==> src/rtl/ifu_fetch_pkg.sv <==
// Shared definitions for the instruction fetch unit: widths, reset vector and FSM encoding.
package ifu_fetch_pkg;

  localparam int unsigned IFU_ADDR_WIDTH   = 8;
  localparam int unsigned IFU_INST_WIDTH   = 8;
  localparam int unsigned IFU_RESET_VECTOR = 0;

  typedef enum logic [1:0] {
    IFU_ST_FETCH = 2'd0,
    IFU_ST_VALID = 2'd1,
    IFU_ST_DRAIN = 2'd2
  } ifu_state_e;

endpackage

==> src/rtl/ifu_buf.sv <==
// One-entry data+valid holding register with load/clear; load wins over clear.
module ifu_buf #(
  parameter int unsigned WIDTH = 8
) (
  input  logic             clk,
  input  logic             rst,
  input  logic             load,
  input  logic             clear,
  input  logic [WIDTH-1:0] din,
  output logic [WIDTH-1:0] data,
  output logic             valid
);

  always_ff @(posedge clk or negedge rst) begin
    if (!rst) begin
      data  <= '0;
      valid <= 1'b0;
    end else if (load) begin
      data  <= din;
      valid <= 1'b1;
    end else if (clear) begin
      valid <= 1'b0;
    end
  end

endmodule

==> src/rtl/ifu_fetch.sv <==
// Instruction fetch unit: PC, req/ack fetch FSM and fetched-byte register.
// Optional one-entry prefetch of pc+1 when IFU_PREFETCH_EN is defined.
module ifu_fetch
  import ifu_fetch_pkg::*;
#(
  parameter int unsigned ADDR_WIDTH   = IFU_ADDR_WIDTH,
  parameter int unsigned INST_WIDTH   = IFU_INST_WIDTH,
  parameter int unsigned RESET_VECTOR = IFU_RESET_VECTOR
) (
  input  logic                  clk,
  input  logic                  rst,
  input  logic                  pc_count,
  input  logic                  pc_load,
  input  logic [ADDR_WIDTH-1:0] load_addr,
  output logic                  imem_req,
  output logic [ADDR_WIDTH-1:0] imem_addr,
  input  logic                  imem_ack,
  input  logic [INST_WIDTH-1:0] imem_rdata,
  output logic [INST_WIDTH-1:0] imem_data,
  output logic                  fetch_valid,
  output logic                  stall,
  output logic [ADDR_WIDTH-1:0] pc
);

  localparam logic [ADDR_WIDTH-1:0] RST_PC = ADDR_WIDTH'(RESET_VECTOR);

  ifu_state_e            state, state_d;
  logic [ADDR_WIDTH-1:0] req_addr, req_addr_d, pc_d;
  logic [ADDR_WIDTH-1:0] pc_inc;
  logic                  out_load, out_clear;
  logic [INST_WIDTH-1:0] out_din;

  assign pc_inc = pc + ADDR_WIDTH'(1);

`ifdef IFU_PREFETCH_EN
  logic [ADDR_WIDTH-1:0] pc_inc2;
  logic                  pbuf_load, pbuf_clear, pbuf_valid;
  logic [INST_WIDTH-1:0] pbuf_data;

  assign pc_inc2 = pc + ADDR_WIDTH'(2);

  ifu_buf #(.WIDTH(INST_WIDTH)) u_pbuf (
    .clk   (clk),
    .rst   (rst),
    .load  (pbuf_load),
    .clear (pbuf_clear),
    .din   (imem_rdata),
    .data  (pbuf_data),
    .valid (pbuf_valid)
  );

  // In VALID the bus stays busy prefetching pc+1 until pbuf is filled.
  assign imem_req = rst && ((state != IFU_ST_VALID) || !pbuf_valid);
`else
  assign imem_req = rst && (state != IFU_ST_VALID);
`endif

  assign imem_addr = req_addr;
  assign stall     = ~fetch_valid;

  ifu_buf #(.WIDTH(INST_WIDTH)) u_out (
    .clk   (clk),
    .rst   (rst),
    .load  (out_load),
    .clear (out_clear),
    .din   (out_din),
    .data  (imem_data),
    .valid (fetch_valid)
  );

  // Next-state, PC/address update and buffer control decode.
  always_comb begin
    state_d    = state;
    pc_d       = pc;
    req_addr_d = req_addr;
    out_load   = 1'b0;
    out_clear  = 1'b0;
    out_din    = imem_rdata;
`ifdef IFU_PREFETCH_EN
    pbuf_load  = 1'b0;
    pbuf_clear = 1'b0;
`endif
    unique case (state)
      IFU_ST_FETCH: begin
        if (pc_load) begin
          pc_d = load_addr;
          if (imem_ack) req_addr_d = load_addr;
          else          state_d    = IFU_ST_DRAIN;
        end else if (imem_ack) begin
          out_load = 1'b1;
          state_d  = IFU_ST_VALID;
`ifdef IFU_PREFETCH_EN
          req_addr_d = pc_inc;
`endif
        end
      end
      IFU_ST_VALID: begin
`ifdef IFU_PREFETCH_EN
        if (pc_load) begin
          pc_d       = load_addr;
          out_clear  = 1'b1;
          pbuf_clear = 1'b1;
          // An unacked prefetch must complete on its old address first.
          if (!pbuf_valid && !imem_ack) begin
            state_d = IFU_ST_DRAIN;
          end else begin
            req_addr_d = load_addr;
            state_d    = IFU_ST_FETCH;
          end
        end else if (pc_count) begin
          pc_d = pc_inc;
          if (pbuf_valid) begin
            out_load   = 1'b1;
            out_din    = pbuf_data;
            pbuf_clear = 1'b1;
            req_addr_d = pc_inc2;
          end else if (imem_ack) begin
            out_load   = 1'b1;
            req_addr_d = pc_inc2;
          end else begin
            out_clear = 1'b1;
            state_d   = IFU_ST_FETCH;
          end
        end else if (!pbuf_valid && imem_ack) begin
          pbuf_load = 1'b1;
        end
`else
        if (pc_load) begin
          pc_d       = load_addr;
          req_addr_d = load_addr;
          out_clear  = 1'b1;
          state_d    = IFU_ST_FETCH;
        end else if (pc_count) begin
          pc_d       = pc_inc;
          req_addr_d = pc_inc;
          out_clear  = 1'b1;
          state_d    = IFU_ST_FETCH;
        end
`endif
      end
      IFU_ST_DRAIN: begin
        if (pc_load) pc_d = load_addr;
        if (imem_ack) begin
          req_addr_d = pc_d;
          state_d    = IFU_ST_FETCH;
        end
      end
      default: state_d = IFU_ST_FETCH;
    endcase
  end

  always_ff @(posedge clk or negedge rst) begin
    if (!rst) begin
      state    <= IFU_ST_FETCH;
      pc       <= RST_PC;
      req_addr <= RST_PC;
    end else begin
      state    <= state_d;
      pc       <= pc_d;
      req_addr <= req_addr_d;
    end
  end

endmodule

==> config.mk <==
export PLATFORM = asap7
export DESIGN_NAME = ifu_fetch
export DESIGN_NICKNAME = d
export VERILOG_FILES = /design/src/rtl/ifu_fetch_pkg.sv /design/src/rtl/ifu_buf.sv /design/src/rtl/ifu_fetch.sv
export SDC_FILE = /design/constraint.sdc
export NUM_CORES = 1
export LEC_CHECK = 0
export CORE_MARGIN = 1
export CORE_UTILIZATION = 65
export CORNER = BC
export DETAILED_ROUTE_END_ITERATION = 10
export DONT_BUFFER_PORTS = 1
export PLACE_DENSITY_LB_ADDON = 0.3
export SLEW_MARGIN = 5
export SYNTH_ARGS = -nofsm -noshare
export SYNTH_HDL_FRONTEND = slang
export SYNTH_SLANG_ARGS = --single-unit
==> constraint.sdc <==
# times in ps, capacitances in fF
create_clock -name clk -period 411 [get_ports clk]
set_clock_uncertainty 10 [all_clocks]
set_input_delay 82.2 -clock clk [delete_from_list [all_inputs] [get_ports clk]]
set_output_delay 82.2 -clock clk [all_outputs]
set_load 1 [all_outputs]
==> run summary, run 1 <==
Std-Cell Rows = 23
Max Cap Violations = 0
Nets = 247
Gr usage total = 9.67%
Reg2Reg Depth = 5
Worst Setup SP = state[0]
Crit Reg-Reg Endpoint = imem_addr[6]
Vias = 2028
Min-Delay Path Class = in2async
IO Port Bufs = 0
Area Overhead vs Synth = 6.00%
XOR/XNOR Fraction of Synth Area = 1.23%
Synth Instances = 209
Worst-Skew Late Latency = 38 ps
First-pass GRT wire length = 860 um
Reg2reg setup slack = 128 ps
Slew Limit Headroom = 57.6%
# fillers = 217
Via density = 7.48
Setup TNS = 0 ps
RSZ-0062 raised after global routing = false
Logic pwr share = 32.5%
Routed length on M2 = 162 um
Drt drc = 0
H-Tree Level Count = 1
Fin crit period = 322 ps
Fin crit share = 78.3%
Clock Power Share = 19.4%
Vias in the first global route = 1798
GPL Wtd Cong = 0.504
Die Height = 8.47 um
1st-pass router iterations = 3
Fin cells = 271
Fmax = 3110 MHz
Post-Syn Area = 27.2 um2
Clk pin slew, worst setup/hold paths = 33 ps
Endpoints failing setup = 0
CP Data Required Time = 319 ps
Kind of end point of the critical path = output port
Post-synth top area share = 37.6%
Synth warn = 1
Wirelength per Cell = 2.03 um
Sw Ratio = 36.2%
Final Instance Area = 28.9 um2
Placeable Area = 39.9 um2
Multi-input gate area = 14.3 um2
Largest family of logic cells by synthesized area = compound AO/OA/AOI/OAI gates
Clk root buf = BUFx2
Synth area leader = DFFASRHQNx1
Fraction of layout cells with a size suffix above 1 = 14.7%
Initial DRC Count = 89
Clk sinks = 27
Critical Path AT = 229 ps
Largest net degree at the start of global routing = 29
Grt ovf = 0
Leakage Power = 12.7 nW
Cts repair resizes = 0
Psw = 106 uW
Die ar. = 71.8 um2
Flip-flop and latch area = 10.2 um2
Hpwl dp = 406 um
Die width = 8.47 um
Ant. Diodes = 0
Starting Density = 68.2%
Synthesized-area fraction occupied by adder cells = 0%
Worst-margin pin slew = 136 ps
Detailed-routed wire length on M3 = 263 um
Critical Path Fanout Max = 20
Sequential area share after synthesis = 37.6%
CTS Buffer Depth = 2
Status = complete, no violations
Peak supply drop = 3.32 mV
CTS Hold Bufs = 0
Fin Hold WS = 11.1 ps
Startpoint types = flop
Netlist cell types = 32
CP endpoint = imem_req
Seq cells post-synth = 27
Flop pwr share = 48.1%
Post-CTS Setup Inserts = 0
Commonest cells after routing, fill and taps aside = INVx1, AO21x1, DFFASRHQNx1, TIEHIx1, NOR2x1
Power density over the cells = 10100 nW/um2
Dpl cell area = 28.4 um2
Cts bufs inserted = 3
Final wirelength = 550 um
Simple-gate portion of the synthesized area = 19.8%
Most common cell after layout, fill and taps aside = INVx1
Reg2reg start = state[0]
Largest cells by area after synthesis = DFFASRHQNx1, AO21x1, INVx1
Syn_area_per_cell = 0.130 um2
M4 WL = 86 um
Final Hold Vio Count = 0
Post-synthesis compound-gate area fraction = 31.4%
Post-DRT Antenna Nets = 0
CTS tree = done
Cell Int Power = 187 uW
Final max-slew violation count = 0
IO Count = 48
Critical path class = reg2out
Placed Cells = 267
kinds of logic after synthesis:
family | count (synthesis)
other | 1
xor gates and xnor gates | 2
buffers and inverters | 45
DFF | 27
and+or+nand+nor | 60
AOI/OAI and AO/OA | 74
area by class of cell:
type	instances	area share, %
tap	46	4.65
clock buffer	4	1.57
tie	27	4.09
multi-input combinational	136	49.5
sequential	27	35.5
inverter	31	4.75
power groups by stage:
stage                     combinational [mW]  clock (mW)  sequential (mW)
after CTS                             0.0955      0.0572            0.141
after detailed placement              0.0951           0            0.143
after global placement                0.0934           0            0.143
after floorplan                        0.103           0            0.132
after global routing                   0.100      0.0590            0.142
final                                 0.0952      0.0567            0.141
registers in the layout, indices dropped and copies added (netlist names):
signal       count
imem_addr        8
state            2
u_out.valid      1
u_out.data       8
pc               8
how the worst min path moves through the flow:
stage | start | end | slack [ps] | cells past startpoint
finish | rst | u_out.data[0] | 11 | 0
global route | rst | imem_addr[4] | 9 | 0
CTS | rst | imem_addr[5] | 12 | 0
detailed placement | imem_addr[4] | imem_addr[4] | 29 | 1
global placement | imem_addr[5] | imem_addr[5] | 29 | 1
floorplan | imem_addr[2] | imem_addr[2] | 27 | 1
synthesized netlist by cell type:
cell type     n
AOI21x1       4
DFFASRHQNx1  27
AND3x1       10
BUFx4f        3
OR5x1         1
AO22x1        5
NOR2x1       14
OA22x2        5
AND4x1        2
AOI22x1       7
BUFx6f        2
OR2x2         4
TIEHIx1       1
AO21x1       27
AO32x1        1
OA211x2       3
OA21x2        5
AO21x2        1
AO221x1       4
XNOR2x1       1
AOI221x1      3
INVx1        30
AND2x2        7
BUFx2         9
NAND2x1      10
OR3x2         2
INVx2         1
OR4x1         2
XOR2x2        1
OR3x1         7
AND5x1        1
OAI21x1       9
routing by layer:
| layer | global-route usage (%) | vias up | part of all wire, % |
|---|---|---|---|
| M1 | - | 727 | - |
| M4 | 3.57 | 33 | 16 |
| M6 | 0 | 0 | 0 |
| M3 | 18.6 | 211 | 48 |
| M5 | 3.94 | 0 | 6.9 |
| M7 | 0 | - | 0 |
| M2 | 21.5 | 1057 | 29 |
through the flow:
| stage | total power [mW] | utilization [%] | setup WS [ps] |
|---|---|---|---|
| 2_1_floorplan | 0.235 | - | 195 |
| 6_report | 0.293 | 72.3 | 89.4 |
| 3_3_place_gp | 0.236 | 71.2 | 140 |
| 3_5_place_dp | 0.239 | 71.2 | 135 |
| 4_1_cts | 0.293 | 72.3 | 92.0 |
| 5_1_grt | 0.301 | 72.3 | 81.1 |
critical path, cell delays in order, from the launching register on:
cell and delay, ps:
DFFASRHQNx1 93, INVx1 49, NAND2x1 25, AND2x2 22
(Power assumes the default switching activity.)
==> run 2, diff against run 1 <==
CORE_UTILIZATION = 63   (was 65)
clock period = 323 ps   (was 411 ps; I/O delays follow)
==> run summary, run 2 (synthesis results as in run 1) <==
Nets = 250
Initial DRC Count = 45
Critical Path Fanout Max = 19
Clk root buf = BUFx2
Via density = 7.22
# fillers = 260
Fin cells = 276
Flip-flop and latch area = 10.2 um2
Min-Delay Startpoint = load_addr[2]
Final max-slew violation count = 0
Status = complete, no violations
Clk pin slew, worst setup/hold paths = 37 ps
Worst-Skew Late Latency = 39 ps
Die ar. = 73.5 um2
Kind of end point of the critical path = output port
Grt ovf = 0
Clk sinks = 27
WP buf/inv = 1
Power density over the cells = 12400 nW/um2
First-pass GRT wire length = 856 um
Critical path class = reg2out
Multi-input gate area = 14.3 um2
Max Cap Violations = 0
Vias = 1994
Starting Density = 64.3%
Gr usage total = 9.02%
Area Overhead vs Synth = 6.59%
Peak supply drop = 2.88 mV
M4 WL = 66 um
CTS Buffer Depth = 2
Post-CTS Setup Inserts = 0
Crit path cell chain = BUFx3 -> NAND2x1 -> AND2x2
Wirelength per Cell = 1.94 um
Largest net degree at the start of global routing = 28
Die width = 8.58 um
Fin crit share = 77.0%
Top cell family by delay on the critical path = flip-flops
Startpoint types = flop
Final Hold Vio Count = 0
H-Tree Level Count = 1
Reg2reg setup slack = 103 ps
Placed Cells = 271
Drt drc = 0
Worst-margin pin slew = 114 ps
Fin crit period = 249 ps
RSZ-0062 raised after global routing = false
CP Data Required Time = 248 ps
Most common cell after layout, fill and taps aside = INVx1
Slew Limit Headroom = 64.4%
Critical Path AT = 174 ps
Routed length on M2 = 180 um
Reg2Reg Depth = 5
Final wirelength = 535 um
Ant. Diodes = 0
Critical path's largest stage delay = 60 ps
Fmax = 4020 MHz
Slowest-stage cell, CP = DFFASRHQNx1
Leakage Power = 12.8 nW
IO Count = 48
Worst hold path depth = 2
Crit Reg-Reg Endpoint = pc[7]
Min-Delay Path Class = in2reg
Detailed-routed wire length on M3 = 255 um
CTS tree = done
Endpoints failing setup = 0
IO Port Bufs = 0
Std-Cell Rows = 24
Cts repair resizes = 0
Hpwl dp = 398 um
Fraction of layout cells with a size suffix above 1 = 15.8%
Commonest cells after routing, fill and taps aside = INVx1, AO21x1, DFFASRHQNx1, TIEHIx1, NOR2x1
Cts bufs inserted = 3
GPL Wtd Cong = 0.519
Placeable Area = 42.3 um2
1st-pass router iterations = 2
Setup TNS = 0 ps
Reg2reg start = state[1]
WHS Endpoint = pc[2]
Die Height = 8.58 um
Post-DRT Antenna Nets = 0
Vias in the first global route = 1813
-- run 2: final cells by class --
| class | instances | share of cell area, % |
|---|---|---|
| clock buffer | 3 | 0.753 |
| clock inverter | 1 | 0.301 |
| inverter | 31 | 4.72 |
| multi-input combinational | 136 | 49.2 |
| sequential | 27 | 35.3 |
| tap | 48 | 4.82 |
| tie | 27 | 4.07 |
| timing repair buffer | 3 | 0.854 |
-- run 2: metal layers --
metal	vias up	GRT usage, %	share of wire (%)
M1	732	-	-
M2	1068	19.4	34
M3	158	18.0	48
M4	36	3.13	12
M5	0	3.51	6.2
M6	0	0	0
M7	-	0	0
-- run 2: how the worst max path moves through the flow --
stage             start            end  slack [ps]  cells after the start
2_1_floorplan   pc_load  u_out.data[0]         124                      5
3_3_place_gp    pc_load   imem_addr[6]          91                      5
3_5_place_dp    pc_load   imem_addr[6]          88                      5
4_1_cts        state[1]       imem_req          75                      3
5_1_grt        state[1]       imem_req          69                      3
6_report       state[1]       imem_req          74                      3
-- run 2: what timing repair did --
action / 4_1_cts / 5_1_grt
hold buffers: 1 / 0
hold endpoints to repair: 27 / 0
endpoints found under the setup margin: 0 / 0
-- run 2: where the power goes --
group / internal, mW / switching (mW) / total [mW]
Clock: 0.0151 / 0.0410 / 0.0561
Combinational: 0.0587 / 0.0693 / 0.128
Sequential: 0.145 / 0.0289 / 0.174
Total: 0.219 / 0.139 / 0.359
-- run 2: through the flow --
stage          total power [mW]  util [%]  hold WS [ps]  instance area (um2)  worst slack (ps)
5_1_grt                   0.371      68.6          11.4                 29.0              69.2
2_1_floorplan             0.299         -          27.2                 28.4               124
3_3_place_gp              0.301      67.7          28.4                 28.6              90.9
3_5_place_dp              0.303      67.7          28.6                 28.6              87.7
4_1_cts                   0.359      68.6          12.5                 29.0              75.4
6_report                  0.359      68.6          12.7                 29.0              74.3
==> run 3, diff against run 2 <==
CORE_UTILIZATION = 57   (was 63)
clock period = 200 ps   (was 323 ps; I/O delays follow)
==> run summary, run 3 (synthesis results as in run 1) <==
Violated checks = negative hold slack
Sw Ratio = 38.3%
CP Data Required Time = 216 ps
Wirelength per Cell = 1.93 um
Commonest cells after routing, fill and taps aside = INVx1, BUFx2, AO21x1, DFFASRHQNx1, TIEHIx1
Min-Delay Path Class = in2async
Crit path cell chain = BUFx3 -> OR2x2 -> OA21x2 -> OAI21x1 -> BUFx3 -> AOI22x1
CTS Buffer Depth = 2
Endpoints failing setup = 0
Flip-flop and latch area = 10.2 um2
Flop pwr share = 43.3%
Drt drc = 0
IO Count = 48
Die Height = 8.91 um
Std-Cell Rows = 25
Logic pwr share = 42.1%
Critical Path Fanout Max = 9
Leakage Power = 15.7 nW
Multi-input gate area = 14.3 um2
# fillers = 264
Vias in the first global route = 2091
Most frequent CP cell = BUFx3
Fin crit share = 98.6%
RSZ-0062 raised after global routing = false
Critical path's largest stage delay = 51 ps
Finished Core Util = 70.6%
Die width = 8.91 um
Starting Density = 58.8%
Clock Power Share = 14.6%
Nets = 292
Cell Int Power = 388 uW
H-Tree Level Count = 1
Ant. Diodes = 0
Psw = 241 uW
Fin Hold WS = -1.27 ps
Worst Setup SP = state[1]
Kind of end point of the critical path = flop
Cts bufs inserted = 3
Max Cap Violations = 0
Placed Cells = 287
Final max-slew violation count = 0
Final wirelength = 619 um
Reg2reg start = state[1]
Hpwl dp = 432 um
Fin cells = 320
Fin crit period = 197 ps
Post-DRT Antenna Nets = 0
GPL Wtd Cong = 0.531
1st-pass router iterations = 4
Worst-Skew Late Latency = 40 ps
Startpoint types = flop
CTS tree = done
Fraction of layout cells with a size suffix above 1 = 29.6%
First-pass GRT wire length = 973 um
Grt ovf = 0
Power density over the cells = 19200 nW/um2
Slew Limit Headroom = 70.8%
Final Hold Vio Count = 3
Area Overhead vs Synth = 20.0%
Die ar. = 79.4 um2
Fmax = 5070 MHz
Initial DRC Count = 46
Worst-margin pin slew = 93.3 ps
Critical Path AT = 213 ps
Total power = 629 uW
Clk pin slew, worst setup/hold paths = 36 ps
Setup TNS = 0 ps
Peak supply drop = 4.39 mV
Critical path class = reg2reg
Slowest-stage cell, CP = DFFASRHQNx1
Largest net degree at the start of global routing = 28
Status = finished, violations left
Clk sinks = 27
Placeable Area = 46.3 um2
Clk root buf = BUFx2
Gr usage total = 9.75%
Via density = 6.88
Vias = 2202
IO Port Bufs = 0
run 3: cell count changes in the layout (fill, tap and decap cells not counted):
cell     before  now
BUFx2         4   29
BUFx3         2   15
BUFx4f        0    1
BUFx6f        0    3
INVx1        30   29
INVx2         1    2
NAND2x1      10    9
NAND2x2       0    1
run 3: critical path, delay by kind of cell (launching register included):
kind | cells | cell delay, ps
flip-flops | 1 | 51
buffers and inverters | 2 | 45
AO/OA/AOI/OAI | 3 | 55
AND/OR/NAND/NOR | 1 | 19
run 3: power groups by stage:
stage / registers [mW] / logic, mW / clock network, mW
final: 0.272 / 0.265 / 0.0919
after global routing: 0.275 / 0.277 / 0.0963
after CTS: 0.272 / 0.260 / 0.0919
after detailed placement: 0.278 / 0.231 / 0
after global placement: 0.277 / 0.229 / 0
after floorplan: 0.272 / 0.212 / 0
run 3: what timing repair did:
action                                  in CTS  in global routing
pin swaps                                    0                  0
endpoints found under the setup margin       1                  4
setup buffers                                3                  0
hold endpoints to repair                    44                  4
gates resized for setup                      1                  5
hold buffers                                22                  4
run 3: final timing paths:
path / endpoint / slack [ps] / cells past startpoint
setup / recovery: imem_addr[5] / 3 / 6
hold / removal: state[0] / -1 / 1
setup reg to reg: imem_addr[5] / 3 / 6
hold reg to reg: imem_addr[2] / 28 / 1
max in group asynchronous: pc[4] / 158 / 1
min in group clk: imem_addr[0] / 2 / 2
run 3: layer usage:
metal	global-route usage, %	vias up	routed length, um
M7	0	-	0
M3	19.8	175	302
M1	-	817	-
M6	0	0	0
M2	20.9	1176	200
M4	2.83	34	82
M5	3.96	0	33
run 3: area by class of cell:
class	instances	share of cell area [%]
multi-input combinational	136	43.9
sequential	27	31.3
timing repair buffer	45	11.5
tap	50	4.46
inverter	31	4.24
tie	27	3.61
clock buffer	3	0.669
clock inverter	1	0.268
run 3: through the flow:
stage	setup slack (ps)	area [um2]
4_1_cts	0.569	32.2
3_5_place_dp	12.2	30.0
2_1_floorplan	5.72	28.4
6_report	2.70	32.7
5_1_grt	0.146	32.7
3_3_place_gp	14.2	30.0
